**src/rtl/pic_host_initiator.sv**
```systemverilog
// 8259 host initiator: ICW1..ICW4 init writes, then 8086-style two-pulse INTA with vector handoff (PIC_INIT_OCW1_EN adds an OCW1 mask write).
// Strobes start the cycle after a request is seen in IDLE; a captured vector is held on vec_valid until vec_ready.
module pic_host_initiator #(
  parameter int PULSE_CYC = 2,
  parameter int GAP_CYC   = 1
) (
  input  logic       clk,
  input  logic       reset_n,
  input  logic [7:0] icw1,
  input  logic [7:0] icw2,
  input  logic [7:0] icw3,
  input  logic [7:0] icw4,
`ifdef PIC_INIT_OCW1_EN
  input  logic [7:0] ocw1_mask,
`endif
  input  logic       init_start,
  output logic       init_busy,
  output logic       init_done,
  input  logic       intr,
  output logic       inta_n,
  output logic       wr_n,
  output logic       cs_n,
  output logic       a0,
  output logic [7:0] data_out,
  input  logic [7:0] data_in,
  output logic       vec_valid,
  output logic [7:0] vec_data,
  input  logic       vec_ready
);

  typedef enum logic [2:0] {IDLE, WR_STB, WR_GAP, INTA1, GAP1, INTA2, GAP2, VEC_OUT} state_t;

  localparam logic [15:0] PULSE_LD = 16'(PULSE_CYC - 1);
  localparam logic [15:0] GAP_LD   = 16'(GAP_CYC - 1);

  state_t          state_q, state_d;
  logic [15:0]     cnt_q, cnt_d;
  logic [2:0]      idx_q, idx_d;
  logic [2:0]      nw_q, nw_d;
  logic [4:0][7:0] list_q, list_d;
  logic            inta_n_q, inta_n_d;
  logic            wr_n_q, wr_n_d;
  logic            a0_q, a0_d;
  logic [7:0]      data_out_q, data_out_d;
  logic            busy_q, busy_d;
  logic            done_q, done_d;
  logic            vec_valid_q, vec_valid_d;
  logic [7:0]      vec_data_q, vec_data_d;
  logic            cnt_last;
  logic [2:0]      n;

  assign cnt_last = (cnt_q == 16'd0);

  always_comb begin
    state_d     = state_q;
    cnt_d       = cnt_last ? cnt_q : cnt_q - 16'd1;
    idx_d       = idx_q;
    nw_d        = nw_q;
    list_d      = list_q;
    inta_n_d    = 1'b1;
    wr_n_d      = 1'b1;
    a0_d        = a0_q;
    data_out_d  = data_out_q;
    busy_d      = busy_q;
    done_d      = done_q;
    vec_valid_d = vec_valid_q;
    vec_data_d  = vec_data_q;
    n           = 3'd2;

    case (state_q)
      IDLE: begin
        if (init_start) begin
          // Word list is frozen here so later icw* changes cannot disturb a running init.
          list_d    = '0;
          list_d[0] = icw1;
          list_d[1] = icw2;
          if (!icw1[1]) begin
            list_d[n] = icw3;
            n         = n + 3'd1;
          end
          if (icw1[0]) begin
            list_d[n] = icw4;
            n         = n + 3'd1;
          end
`ifdef PIC_INIT_OCW1_EN
          list_d[n] = ocw1_mask;
          n         = n + 3'd1;
`endif
          nw_d       = n;
          idx_d      = 3'd0;
          busy_d     = 1'b1;
          done_d     = 1'b0;
          wr_n_d     = 1'b0;
          a0_d       = 1'b0;
          data_out_d = icw1;
          cnt_d      = PULSE_LD;
          state_d    = WR_STB;
        end else if (intr && done_q) begin
          inta_n_d = 1'b0;
          cnt_d    = PULSE_LD;
          state_d  = INTA1;
        end
      end
      WR_STB: begin
        if (cnt_last) begin
          cnt_d   = GAP_LD;
          state_d = WR_GAP;
        end else begin
          wr_n_d = 1'b0;
        end
      end
      WR_GAP: begin
        if (cnt_last) begin
          if (idx_q == nw_q - 3'd1) begin
            busy_d  = 1'b0;
            done_d  = 1'b1;
            state_d = IDLE;
          end else begin
            idx_d      = idx_q + 3'd1;
            wr_n_d     = 1'b0;
            a0_d       = 1'b1;
            data_out_d = list_q[idx_q + 3'd1];
            cnt_d      = PULSE_LD;
            state_d    = WR_STB;
          end
        end
      end
      INTA1: begin
        if (cnt_last) begin
          cnt_d   = GAP_LD;
          state_d = GAP1;
        end else begin
          inta_n_d = 1'b0;
        end
      end
      GAP1: begin
        if (cnt_last) begin
          inta_n_d = 1'b0;
          cnt_d    = PULSE_LD;
          state_d  = INTA2;
        end
      end
      INTA2: begin
        if (cnt_last) begin
          vec_data_d = data_in;
          cnt_d      = GAP_LD;
          state_d    = GAP2;
        end else begin
          inta_n_d = 1'b0;
        end
      end
      GAP2: begin
        if (cnt_last) begin
          vec_valid_d = 1'b1;
          state_d     = VEC_OUT;
        end
      end
      VEC_OUT: begin
        if (vec_valid_q && vec_ready) begin
          vec_valid_d = 1'b0;
          state_d     = IDLE;
        end
      end
      default: state_d = IDLE;
    endcase
  end

  always_ff @(posedge clk or negedge reset_n) begin
    if (!reset_n) begin
      state_q     <= IDLE;
      cnt_q       <= '0;
      idx_q       <= '0;
      nw_q        <= '0;
      list_q      <= '0;
      inta_n_q    <= 1'b1;
      wr_n_q      <= 1'b1;
      a0_q        <= 1'b0;
      data_out_q  <= '0;
      busy_q      <= 1'b0;
      done_q      <= 1'b0;
      vec_valid_q <= 1'b0;
      vec_data_q  <= '0;
    end else begin
      state_q     <= state_d;
      cnt_q       <= cnt_d;
      idx_q       <= idx_d;
      nw_q        <= nw_d;
      list_q      <= list_d;
      inta_n_q    <= inta_n_d;
      wr_n_q      <= wr_n_d;
      a0_q        <= a0_d;
      data_out_q  <= data_out_d;
      busy_q      <= busy_d;
      done_q      <= done_d;
      vec_valid_q <= vec_valid_d;
      vec_data_q  <= vec_data_d;
    end
  end

  assign inta_n    = inta_n_q;
  assign wr_n      = wr_n_q;
  assign cs_n      = wr_n_q;
  assign a0        = a0_q;
  assign data_out  = data_out_q;
  assign init_busy = busy_q;
  assign init_done = done_q;
  assign vec_valid = vec_valid_q;
  assign vec_data  = vec_data_q;

endmodule
```
**config.mk**
```make
export PLATFORM = ihp-sg13g2
export DESIGN_NAME = pic_host_initiator
export DESIGN_NICKNAME = d
export VERILOG_FILES = /design/src/rtl/pic_host_initiator.sv
export SDC_FILE = /design/constraint.sdc
export NUM_CORES = 1
export LEC_CHECK = 0
export ABC_AREA = 1
export BUFFER_PORTS_ARGS = -buffer_cell sg13g2_buf_2
export CORE_ASPECT_RATIO = 1.4
export CORE_MARGIN = 20
export CORE_UTILIZATION = 50
export CTS_CLUSTER_SIZE = 6
export DETAILED_ROUTE_END_ITERATION = 7
export PLACE_DENSITY_LB_ADDON = 0.3
export SLEW_MARGIN = 20
export SYNTH_ARGS = -nofsm -noshare
export SYNTH_HDL_FRONTEND = slang
export SYNTH_SLANG_ARGS = --single-unit
```
**constraint.sdc**
```tcl
create_clock -name clk -period 3.3 [get_ports clk]
set_input_delay 0.66 -clock clk [delete_from_list [all_inputs] [get_ports clk]]
set_output_delay 0.66 -clock clk [all_outputs]
set_load 0.03 [all_outputs]
```
# Yosys cells after proc, flatten, opt, wreduce, memory -nomap -nowiden
# Cells that the tools add are included.
# Widths: inputs -> output; s select.
[classes] n_eq_ne=19 bitwise_logic=0 n_shift=0 n_mux=63 n_lt_le_gt_ge=3 div_mod_pow=0 n_reduce_logical=15 mul=0 add_sub_neg=4
[op_table] operator="$mux 16" count=7
[op_table] operator="$mux 8" count=8
[op_table] operator="$pmux 16 s4" count=1
[op_table] operator="$mux 3" count=15
[op_table] operator="$bwmux 40" count=1
[op_table] operator="$mux 40" count=1
[op_table] operator="$bmux 8 s3" count=1
[op_table] operator="$demux 8 s3" count=1
[op_table] operator="$pmux 3 s8" count=1
[op_table] operator="$ne 2x2->1 const B" count=10
[op_table] operator="$mux 1" count=19
[op_table] operator="$logic_not 16->1" count=1
[op_table] operator="$pmux 8 s2" count=1
[op_table] operator="$sub 16x1->16 const B" count=1
[op_table] operator="$eq 3x3->1 const B" count=4
[op_table] operator="$lt 3x4->1 const B" count=2
[op_table] operator="$pmux 1 s2" count=4
[op_table] operator="$reduce_and 4->1" count=2
[op_table] operator="$reduce_and 8->1" count=1
[op_table] operator="$add 3x1->3 const B" count=2
[op_table] operator="$eq 3x2->1 const B" count=2
[op_table] operator="$pmux 1 s3" count=2
[op_table] operator="$pmux 3 s2" count=1
[op_table] operator="$reduce_and 2->1" count=2
[op_table] operator="11 further kinds" count=14
[word_totals] mem_count=0 latchBits=0 input_bits=45 regBits=87 out_inout_bits=23 ram_bits=0 mem_bits_ro=0 elab_cells=121

# Depth between registers and ports, before layout
# Gate-level depths: netlist (run 1).
[depth] depth_word=9 depth_mapped=12 mapped_depth_nobuf=10

# Worst setup path after synthesis (run 1)
# No wires, ideal clock.
[synth_timing] path_type="register to register" start="register cnt_q[0]" end="register a0_q, in the netlist a0" path_buffers=2 arrival_ns=1.409 path_stages_with_launch=13 path_slack_ns=1.771 required_time_ns=3.180 cell_sequence="dfrbpq_1 > nor2_2 > nand4_1 > nor3_2 > nand4_1 > nor3_2 > nand4_1 > buf_4 > nand2_2 > nand3_1 > buf_4 > nand2_1 > nand2_1"
[synth_via] elab_chain_len=3
[synth_lines] item="start: declaration" line_no="37" text="logic [15:0] cnt_q, cnt_d;"
[synth_lines] item="start signal: assignment" line_no="185" text="cnt_q <= cnt_d;"
[synth_lines] item="$logic_not 16->1" line_no="52" text="assign cnt_last = (cnt_q == 16'd0);"
[synth_lines] item="$ne 2x2->1 (no source line)"
[synth_lines] item="$reduce_and 4->1 (no source line)"
[synth_lines] item="end signal: assignment" line_no="177" text="a0_q <= 1'b0;"
[synth_lines] item="end signal: assignment" line_no="191" text="a0_q <= a0_d;"
[synth_lines] item="end: declaration" line_no="43" text="logic a0_q, a0_d;"
# Every way passes these cells.
# A chain may end at the register's enable or synchronous reset.

# Final worst setup path (run 1)
[layout_timing] start="register cnt_q[0]" end="register data_out_q[3], in the netlist data_out[3]"
[layout_via] elab_chain_len=3
[layout_lines] item="$logic_not 16->1" line_no="52"
[layout_lines] item="$ne 2x2->1 (no source line)"
[layout_lines] item="$reduce_and 4->1 (no source line)"
[layout_lines] item="end signal: assignment" line_no="192" text="data_out_q <= data_out_d;"
[layout_lines] item="end: declaration" line_no="44" text="logic [7:0] data_out_q, data_out_d;"
# Every way passes these cells.

==> summary.md, run 1 <==
| Metric | Value |
|---|---|
| DRC Markers | 0 |
| Share of the synthesized area in the top cell type | 0.568 |
| Worst-Skew Late Latency | 0.34 ns |
| Pwr dens | 438 nW/um^2 |
| Switching part of the total | 0.266 |
| Count leader, synth | nand2_1 |
| Total CTS buffers | 17 |
| Initial antenna violation count | 0 |
| Largest area contributor in the netlist | dfrbpq_1 |
| Seq/Total Area, Yosys | 0.568 |
| Pre-CTS setup slack | 1.08 ns |
| Synth unique cells | 23 |
| Post-CTS Hold Fix Bufs | 0 |
| Max-cap violation count | 0 |
| Clk root buf | buf_4 |
| Number of antenna diodes | 0 |
| Clock power share | 0.173 |
| Pins over their fanout limit | 1 |
| Minimum clock period | 2.17 ns |
| Synth warnings | 1 |
| Routed vias/inst | 6.04 |
| Setup repair after global routing missed its margin | no |
| # setup viols final | 0 |
| Drt pass-1 iters | 4 |
| GR Util All Layers | 0.0718 |
| IO buf count | 67 |
| Tapcell count | 0 |
| Initial drt markers | 150 |
| Layout area overhead | 16.2% |
| Final instance area | 7910 um^2 |
| Clk sink count | 79 |
| Final nets | 573 |
| Via count | 3183 |
| Mean Syn Cell Area | 16.0 um^2 |
| Die Y-Extent | 178 um |
| NetSw | 920 uW |
| CP Capture Type | flop |
| Core Area | 13000 um^2 |
| Skew final | 0.00720 ns |
| CTS H-tree lvls | 4 |
| Mapped cell area | 6810 um^2 |
| Final WS setup | 1.13 ns |
| Largest cells by area after synthesis | dfrbpq_1 57%, nand2_1 9.4%, o21ai_1 5.3% |
| Post-synth top cells | 88 x nand2_1, 79 x dfrbpq_1, 57 x inv_1 |
| Worst-case reg-to-reg path depth | 11 |
| Clock transition at the registers of the reported paths | 0.03 ns |
| Post-Syn Nets | 470 |
| Crit path launch type | flop |
| Drt wl/cell | 23.5 um |
| Vias in the first global route | 3324 |
| First-pass GRT wire length | 20100 um |
| CTS tree | built |
| Failing checks | fanout limit |
| Syn Inst Count | 425 |
| Run status | finished, violations left |
| Die width | 139 um |
| Logic pwr share | 0.250 |
| Seq pwr share | 0.578 |
| Peak Freq | 462 MHz |
| Yosys reg bits | 79 |
| Bufs on Longest Clock Path | 2 |
| Final period util | 0.656 |
| Cell Area, Placed | 7520 um^2 |
| Pin count of the biggest net entering global routing | 17 |
| Routed WL | 12400 um |
| Starting Density | 0.523 |
| Worst vdd ir | 3900 uV |
| Max_slew headroom | 0.842 |
| Pleak | 0.355 uW |
| Ports | 68 |
| Placer congestion estimate | 0.525 |
| Hold path cells | 2 |
| Max-slew violations | 0 |
| CP Data Arrival Time | 2.39 ns |
| Final antenna-violating net count | 0 |
| Post_cts resized | 0 |
| Int Pwr | 2540 uW |
| Req. time, crit path | 3.52 ns |
| CP Max Fanout | 8 |
| GRT overflow | 0 |
| Worst-margin pin slew | 0.395 ns |
| Worst Hold Class | reg -> reg |
| Total negative setup slack | 0 ns |
| Final Hold Viols | 0 |
| Cell Rows | 35 |
| Commonest register cell after synthesis | dfrbpq_1 |
| Die Area | 24700 um^2 |
| WS Path Type | reg -> reg |
| Post-DP HPWL | 9920 um |
| Final hold slack | 0.279 ns |
| Setup bufs post-CTS | 0 |
| Share of layout cells above drive strength 1 | 0.171 |
==> power groups by stage <==
stage          sequential, uW  combinational, uW  clock, uW
3_3_place_gp             2000                844          0
2_1_floorplan            2030                561          0
6_report                 2000                866        598
5_1_grt                  2030                975        645
4_1_cts                  2000                874        610
3_5_place_dp             2010                869          0
==> metal layers <==
layer / GRT usage / wire [um] / vias up
Metal5: 0 / 0 / -
Metal4: 0.000767 / 381 / 0
Metal3: 0.109 / 5140 / 69
Metal2: 0.188 / 6870 / 1432
Metal1: - / - / 1682
==> final timing paths <==
kind                       slack (ns)     endpoint       from
max                              1.13  data_out[3]   cnt_q[0]
min                              0.28    cnt_q[15]  cnt_q[15]
max reg2reg                      1.13  data_out[3]   cnt_q[0]
min reg2reg                      0.28    cnt_q[15]  cnt_q[15]
max in group asynchronous        1.97     idx_q[0]    reset_n
min in group asynchronous        0.56   list_q[26]    reset_n
==> through the flow <==
step           utilization  cells  power, uW
2_1_floorplan            -    425       2590
5_1_grt              0.608    527       3650
3_3_place_gp         0.577    509       2850
3_5_place_dp         0.577    509       2880
6_report             0.608    527       3460
4_1_cts              0.608    527       3490
==> cell usage in the layout (no fill, tap or decap), drive strengths merged <==
cell type and n:
a21oi 29, dfrbpq 79, nand4 17, nor3 9
o21ai 40, a21o 9, a22oi 25, inv 59
nand3 4, nand2b 2, xor2 1, nand2 90
mux2 8, buf 117, nor2b 3, nor2 31
xnor2 4
==> cell type report <==
| cell class | instances | area (um^2) |
|---|---|---|
| fill | 721 | 5100 |
| sequential | 79 | 3870 |
| multi-input combinational | 272 | 2480 |
| timing repair buffer | 100 | 847 |
| clock buffer | 17 | 392 |
| inverter | 58 | 318 |
| clock inverter | 1 | 5.44 |
==> state kept, by name (all words and copies together), names as in the netlist <==
name,count
init_busy,1
nw_q,3
cs_n,1
state_q,3
idx_q,3
cnt_q,16
list_q,32
inta_n,1
init_done,1
vec_data,8
data_out,8
vec_valid,1
a0,1
==> cell families after synthesis <==
| family | share of synthesized area |
|---|---|
| mux | 0.0213 |
| compound gates | 0.149 |
| flops | 0.568 |
| buf+inv | 0.0672 |
| simple gates | 0.184 |
| xor+xnor | 0.0107 |
==> worst max-delay path, cell delays in order, from the launching register on <==
cell      delay (ns)
dfrbpq_1        0.20
nor2_2          0.07
nand4_1         0.22
nor3_2          0.13
nand4_1         0.23
nor3_2          0.13
nand4_1         0.35
nand2_2         0.16
nand3_1         0.28
buf_1           0.19
nand2_1         0.06
nand2_1         0.04
(Power assumes the default switching activity.)
==> run 2, diff against run 1 <==
==> constraint.sdc (replaced) <==
create_clock -name clk -period 2.1 [get_ports clk]
set_input_delay 0.42 -clock clk [delete_from_list [all_inputs] [get_ports clk]]
set_output_delay 0.42 -clock clk [all_outputs]
set_load 0.03 [all_outputs]
==> summary.md, run 2 (same netlist as run 1, synthesis figures left out) <==
| Metric | Value |
|---|---|
| Run status | finished, violations left |
| Failing checks | fanout limit |
| IO buf count | 67 (unchanged) |
| Cell Rows | 35 (unchanged) |
| # setup viols final | 0 (unchanged) |
| Pin count of the biggest net entering global routing | 17 (unchanged) |
| Final instance area | 7990 um^2 (+0.92%) |
| Max_slew headroom | 0.855 (+0.0130) |
| Die Y-Extent | 178 um (unchanged) |
| Worst-margin pin slew | 0.363 ns (-0.0325 ns) |
| Peak Freq | 541 MHz (+17%) |
| Final hold slack | 0.258 ns (-0.0214 ns) |
| Worst-Skew Late Latency | 0.33 ns (about the same) |
| Critical path endpoint | data_out[7] |
| Crit path launch type | flop |
| Drt pass-1 iters | 4 (unchanged) |
| Metal4 Track Usage GR | 0 (-0.000767) |
| Final antenna-violating net count | 0 (unchanged) |
| Cell Area, Placed | 7560 um^2 (+0.58%) |
| Worst vdd ir | 8570 uV (+120%) |
| Tapcell count | 0 (unchanged) |
| Final Hold Viols | 0 (unchanged) |
| Metal3 Usage GRT | 0.105 (-0.00425) |
| Minimum clock period | 1.85 ns (-0.316 ns) |
| Worst Hold Class | in -> reg |
| WS Path Type | reg -> reg |
| Most common cell after layout, fill and taps aside | nand2_1 |
| Pleak | 0.354 uW (-0.24%) |
| Final nets | 582 (+1.6%) |
| DRC Markers | 0 (unchanged) |
| CP Max Fanout | 7 (-1) |
| Clock transition at the registers of the reported paths | 0.03 ns (about the same) |
| Core Area | 13000 um^2 (unchanged) |
| Top reg by flops | list_q |
| Pwr dens | 684 nW/um^2 (+56%) |
| Largest delay contributor family on the critical path | simple AND/OR/NAND/NOR gates |
| Drt wl/cell | 23.2 um (-1.5%) |
| Reg-to-reg endpoint | data_out[7] |
| Metal2 capacity usage during global routing | 0.193 (+0.00537) |
| GR peak layer | Metal2 |
| Number of antenna diodes | 0 (unchanged) |
| Starting Density | 0.523 (unchanged) |
| Reg-to-reg startpoint | cnt_q[0] |
| Total CTS buffers | 17 (unchanged) |
| CTS H-tree lvls | 4 (unchanged) |
| GRT overflow | 0 (unchanged) |
| Largest regs | list_q: 32 flops, cnt_q: 16 flops |
| Die Area | 24700 um^2 (unchanged) |
| Commonest cells after routing, fill and taps aside | 88 x nand2_1, 79 x dfrbpq_1, 67 x buf_2 |
| CTS tree | built |
| Layout area overhead | 17.3% |
| Total negative setup slack | 0 ns (unchanged) |
| Ports | 68 (unchanged) |
| Most common cell on crit path | nand4_1 |
| Worst-case reg-to-reg path depth | 12 (+1) |
| GR Util All Layers | 0.0716 (-0.000246) |
| WP buf/inv | 2 (+1) |
| Clk root buf | buf_4 |
| CP max stage cell | nand4_1 |
| Max stage delay on crit path | 0.21 ns (-0.14 ns) |
| Post-DP HPWL | 9750 um (-1.7%) |
| Final WS setup | 0.251 ns (-0.884 ns) |
| Routed WL | 12400 um (+0.19%) |
| Logic depth of the worst path, buffers included | 12 (+1) |
| CP Capture Type | flop |
| Layout Utilization | 0.614 (+0.00557) |
| Skew final | 0.00771 ns (+0.000507 ns) |
| Max-slew violations | 0 (unchanged) |
| Pins over their fanout limit | 1 (unchanged) |
| Vias in the first global route | 3208 (-3.5%) |
| Routed vias/inst | 5.89 (-2.5%) |
| Initial antenna violation count | 0 (unchanged) |
| Crit path launch | cnt_q[0] |
| Number of flip-flops in the largest register | 32 (unchanged) |
| Internal reg-to-reg setup slack | 0.25 ns (-0.88 ns) |
| Setup repair after global routing missed its margin | no |
| Req. time, crit path | 2.32 ns (-1.20 ns) |
| Pre-CTS setup slack | 0.178 ns (-0.898 ns) |
| Share of layout cells above drive strength 1 | 0.170 (-0.00100) |
| CP Data Arrival Time | 2.06 ns (-0.33 ns) |
| CP cell instances | nor2_2, nand4_1, nor3_2, nand4_1, buf_4, nor3_2, nand4_1, nand2_2, nand3_1, buf_1, nand2_1, nand2_1 |
| First-pass GRT wire length | 19900 um (-0.72%) |
| Max-cap violation count | 0 (unchanged) |
| Die width | 139 um (unchanged) |
| Final period util | 0.880 (+0.224) |
| Via count | 3155 (-0.88%) |
| Bufs on Longest Clock Path | 2 (unchanged) |
| Placer congestion estimate | 0.529 (+0.72%) |
| Initial drt markers | 205 (+37%) |
| Clk sink count | 79 (unchanged) |
-- run 2: cell count changes in the layout (fill, tap and decap cells not counted), sizes merged --
cell / change
buf: +9
-- run 2: cell type report --
| cell class | instances | area [um^2] |
|---|---|---|
| Inverter | 58 | 318 |
| Fill cell | 704 | 5030 |
| Timing Repair Buffer | 109 | 920 |
| Clock buffer | 17 | 392 |
| Clock inverter | 1 | 5.44 |
| Multi-Input combinational cell | 272 | 2480 |
| Sequential cell | 79 | 3870 |
-- run 2: worst register-to-register path, delay by kind of cell (launching register included) --
kind	cells	stage delay [ns]
flip-flops	1	0.20
AND/OR/NAND/NOR	10	1.28
buffers and inverters	2	0.27
-- run 2: what timing repair did --
action / CTS / global route
setup buffers: 0 / 3
gates resized for setup: 0 / 0
hold buffers: 0 / 0
endpoints found under the setup margin: 0 / 10
-- run 2: stage by stage --
step                      std cells  total power, uW
after global placement          515             4490
after global routing            536             5750
after detailed placement        515             4530
after floorplan                 425             4070
after CTS                       533             5490
final                           536             5460
-- run 2: how the worst min path moves through the flow --
stage               cells past startpoint  slack (ns)      start    endpoint
global route                            3        0.23    icw4[3]  list_q[27]
global placement                        2        0.27  cnt_q[15]   cnt_q[15]
finish                                  3        0.26    icw4[3]  list_q[27]
floorplan                               2        0.26  cnt_q[15]   cnt_q[15]
CTS                                     3        0.24    icw4[3]  list_q[27]
detailed placement                      2        0.28  cnt_q[15]   cnt_q[15]
-- run 2: where the power goes --
part           internal [uW]  switching, uW
logic                    537            848
registers               2900            239
clock network            575            365
-- run 2: metal layers --
| metal | share of wire | routed length, um | vias to the layer above |
|---|---|---|---|
| Metal1 | - | - | 1702 |
| Metal5 | 0.0012 | 15 | - |
| Metal3 | 0.41 | 5130 | 55 |
| Metal4 | 0.021 | 266 | 2 |
| Metal2 | 0.56 | 7000 | 1396 |
==> run 3, diff against run 2 <==
--- a/config.mk
+++ b/config.mk
@@ -12,7 +12,7 @@
 export CORE_UTILIZATION = 50
 export CTS_CLUSTER_SIZE = 6
 export DETAILED_ROUTE_END_ITERATION = 7
-export PLACE_DENSITY_LB_ADDON = 0.3
+export PLACE_DENSITY = 0.74
 export SLEW_MARGIN = 20
 export SYNTH_ARGS = -nofsm -noshare
 export SYNTH_HDL_FRONTEND = slang
==> summary.md, run 3 (same netlist as run 1, synthesis figures left out) <==
| Metric | Value |
|---|---|
| Die Y-Extent | 178 um (unchanged) |
| Routed vias/inst | 6.02 (+2.3%) |
| Worst-case reg-to-reg path depth | 11 (-1) |
| Commonest cells after routing, fill and taps aside | 88 x nand2_1, 79 x dfrbpq_1, 68 x buf_2 |
| Post_cts resized | 0 (unchanged) |
| Bufs on Longest Clock Path | 2 (unchanged) |
| CP cell instances | nor2_2, nand4_1, nor3_2, nand4_1, nor3_2, nand4_1, nand2_2, nand3_1, buf_1, nand2_1, nand2_1 |
| Die width | 139 um (unchanged) |
| Post-DP HPWL | 10100 um (+3.2%) |
| Core Area | 13000 um^2 (unchanged) |
| DRC Markers | 0 (unchanged) |
| Clk root buf | buf_4 |
| Initial drt markers | 160 (-22%) |
| CTS tree | built |
| Post-CTS Hold Fix Bufs | 0 (unchanged) |
| Worst-margin pin slew | 0.376 ns (+0.0135 ns) |
| Worst Hold Class | in -> reg |
| Placer congestion estimate | 0.535 (+1.1%) |
| Fillers | 687 (-2.4%) |
| Worst hold path endpoint | vec_data[2] |
| Minimum clock period | 1.93 ns (+0.0783 ns) |
| Run status | finished, violations left |
| CTS H-tree lvls | 4 (unchanged) |
| GR Util All Layers | 0.0706 (-0.000942) |
| Skew final | 0.00573 ns (-0.00197 ns) |
| Peak Freq | 519 MHz (-4.1%) |
| Layout Utilization | 0.611 (-0.00265) |
| Most common cell after layout, fill and taps aside | nand2_1 |
| CP Data Arrival Time | 2.14 ns (+0.08 ns) |
| Max stage delay on crit path | 0.27 ns (+0.06 ns) |
| Max-slew violations | 0 (unchanged) |
| Clk sink count | 79 (unchanged) |
| Metal2 wire length | 7010 um (+0.11%) |
| Final antenna-violating net count | 0 (unchanged) |
| Max_slew headroom | 0.850 (-0.00540) |
| Pleak | 0.361 uW (+2.0%) |
| Reg-to-reg endpoint | data_out[5] |
| CP max stage cell | nand3_1 |
| Tapcell count | 0 (unchanged) |
| Most common cell on crit path | nand4_1 |
| Reg-to-reg startpoint | cnt_q[0] |
| Worst vdd ir | 8490 uV (-0.97%) |
| Max-cap violation count | 0 (unchanged) |
| Hold path cells | 3 (unchanged) |
| Total negative setup slack | 0 ns (unchanged) |
| Initial antenna violation count | 0 (unchanged) |
| Die Area | 24700 um^2 (unchanged) |
| Final Hold Viols | 0 (unchanged) |
| Metal4 wirelength from detailed routing | 268 um (+0.75%) |
| Number of antenna diodes | 0 (unchanged) |
| Total power | 5460 uW (about the same) |
| Drt wl/cell | 23.5 um (+1.6%) |
| First-pass GRT wire length | 19700 um (-1.3%) |
| Setup repair after global routing missed its margin | no |
| Internal reg-to-reg setup slack | 0.17 ns (-0.08 ns) |
| Setup bufs post-CTS | 0 (unchanged) |
| Clock transition at the registers of the reported paths | 0.03 ns (about the same) |
| Number of flip-flops in the largest register | 32 (unchanged) |
| Via count | 3204 (+1.6%) |
| Ports | 68 (unchanged) |
| Cell Rows | 35 (unchanged) |
| Failing checks | fanout limit |
| # setup viols final | 0 (unchanged) |
| IO buf count | 67 (unchanged) |
| Starting Density | 0.523 (unchanged) |
| Total CTS buffers | 17 (unchanged) |
| Metal3 Wirelength | 5250 um (+2.2%) |
| Final nets | 578 (-0.69%) |
| Hold wc startpoint | data_in[2] |
| Post-route insts no fill | 532 (-0.75%) |
| Largest regs | list_q: 32 flops, cnt_q: 16 flops |
| CP Capture Type | flop |
| Pin count of the biggest net entering global routing | 17 (unchanged) |
| Pwr dens | 687 nW/um^2 (+0.41%) |
| GRT overflow | 0 (unchanged) |
| Share of layout cells above drive strength 1 | 0.171 (+0.00128) |
| Drt pass-1 iters | 4 (unchanged) |
| Worst-Skew Late Latency | 0.33 ns (about the same) |
| Vias in the first global route | 3177 (-0.97%) |
| Post-Place Cells | 514 (-0.19%) |
| Top reg by flops | list_q |
| Req. time, crit path | 2.31 ns (about the same) |
| Layout area overhead | 16.8% |
| CP Max Fanout | 8 (+1) |
| Routed WL | 12500 um (+0.89%) |
| Final period util | 0.918 (+0.0373) |
| Pins over their fanout limit | 1 (unchanged) |
| WS Path Type | reg -> reg |
| Final hold slack | 0.262 ns (+0.00413 ns) |
| Crit path launch type | flop |
[run 3: changes by cell type in the layout (fill, tap and decap cells not counted)]
cell	previous run	this run
buf_1	41	37
buf_4	2	1
buf_2	67	68
[run 3: where the power goes]
group,switching (uW),internal [uW]
Clock,369,574
Sequential,247,2900
Combinational,843,529
[run 3: worst max-delay path by stage]
stage / start / end / slack [ns] / depth (start not counted)
finish: cnt_q[0] / data_out[5] / 0.17 / 11
global route: cnt_q[0] / data_out[5] / 0.002 / 11
CTS: cnt_q[0] / data_out[5] / 0.15 / 11
detailed placement: cnt_q[0] / data_out[5] / 0.16 / 11
global placement: cnt_q[0] / data_out[3] / 0.30 / 11
floorplan: cnt_q[0] / a0 / 0.57 / 12
[run 3: metal layers]
layer,vias to the layer above,GRT usage,part of all wire
Metal5,-,0,0
Metal4,0,0,0.021
Metal3,70,0.105,0.42
Metal2,1444,0.189,0.56
Metal1,1690,-,-
[run 3: worst max-delay path, delay by kind of cell, from the launching register on]
kind	cells	cell delay [ns]
flip-flops	1	0.20
AND/OR/NAND/NOR	10	1.43
buffers and inverters	1	0.19
[run 3: through the flow]
stage / setup WS [ns] / cell area, um^2
after global placement: 0.298 / 7560
after CTS: 0.154 / 7950
final: 0.173 / 7950
after floorplan: 0.571 / 6810
after global routing: 0.00240 / 7950
after detailed placement: 0.164 / 7560
[run 3: area by class of cell]
cell class              count  area, um^2  share of cell area
flip-flops and latches     79        3870               0.487
multi-input cells         272        2480               0.312
repair buffers            105         885               0.111
clock buffers              17         392              0.0493
inverters                  58         318              0.0399
clock inverters             1        5.44            0.000684
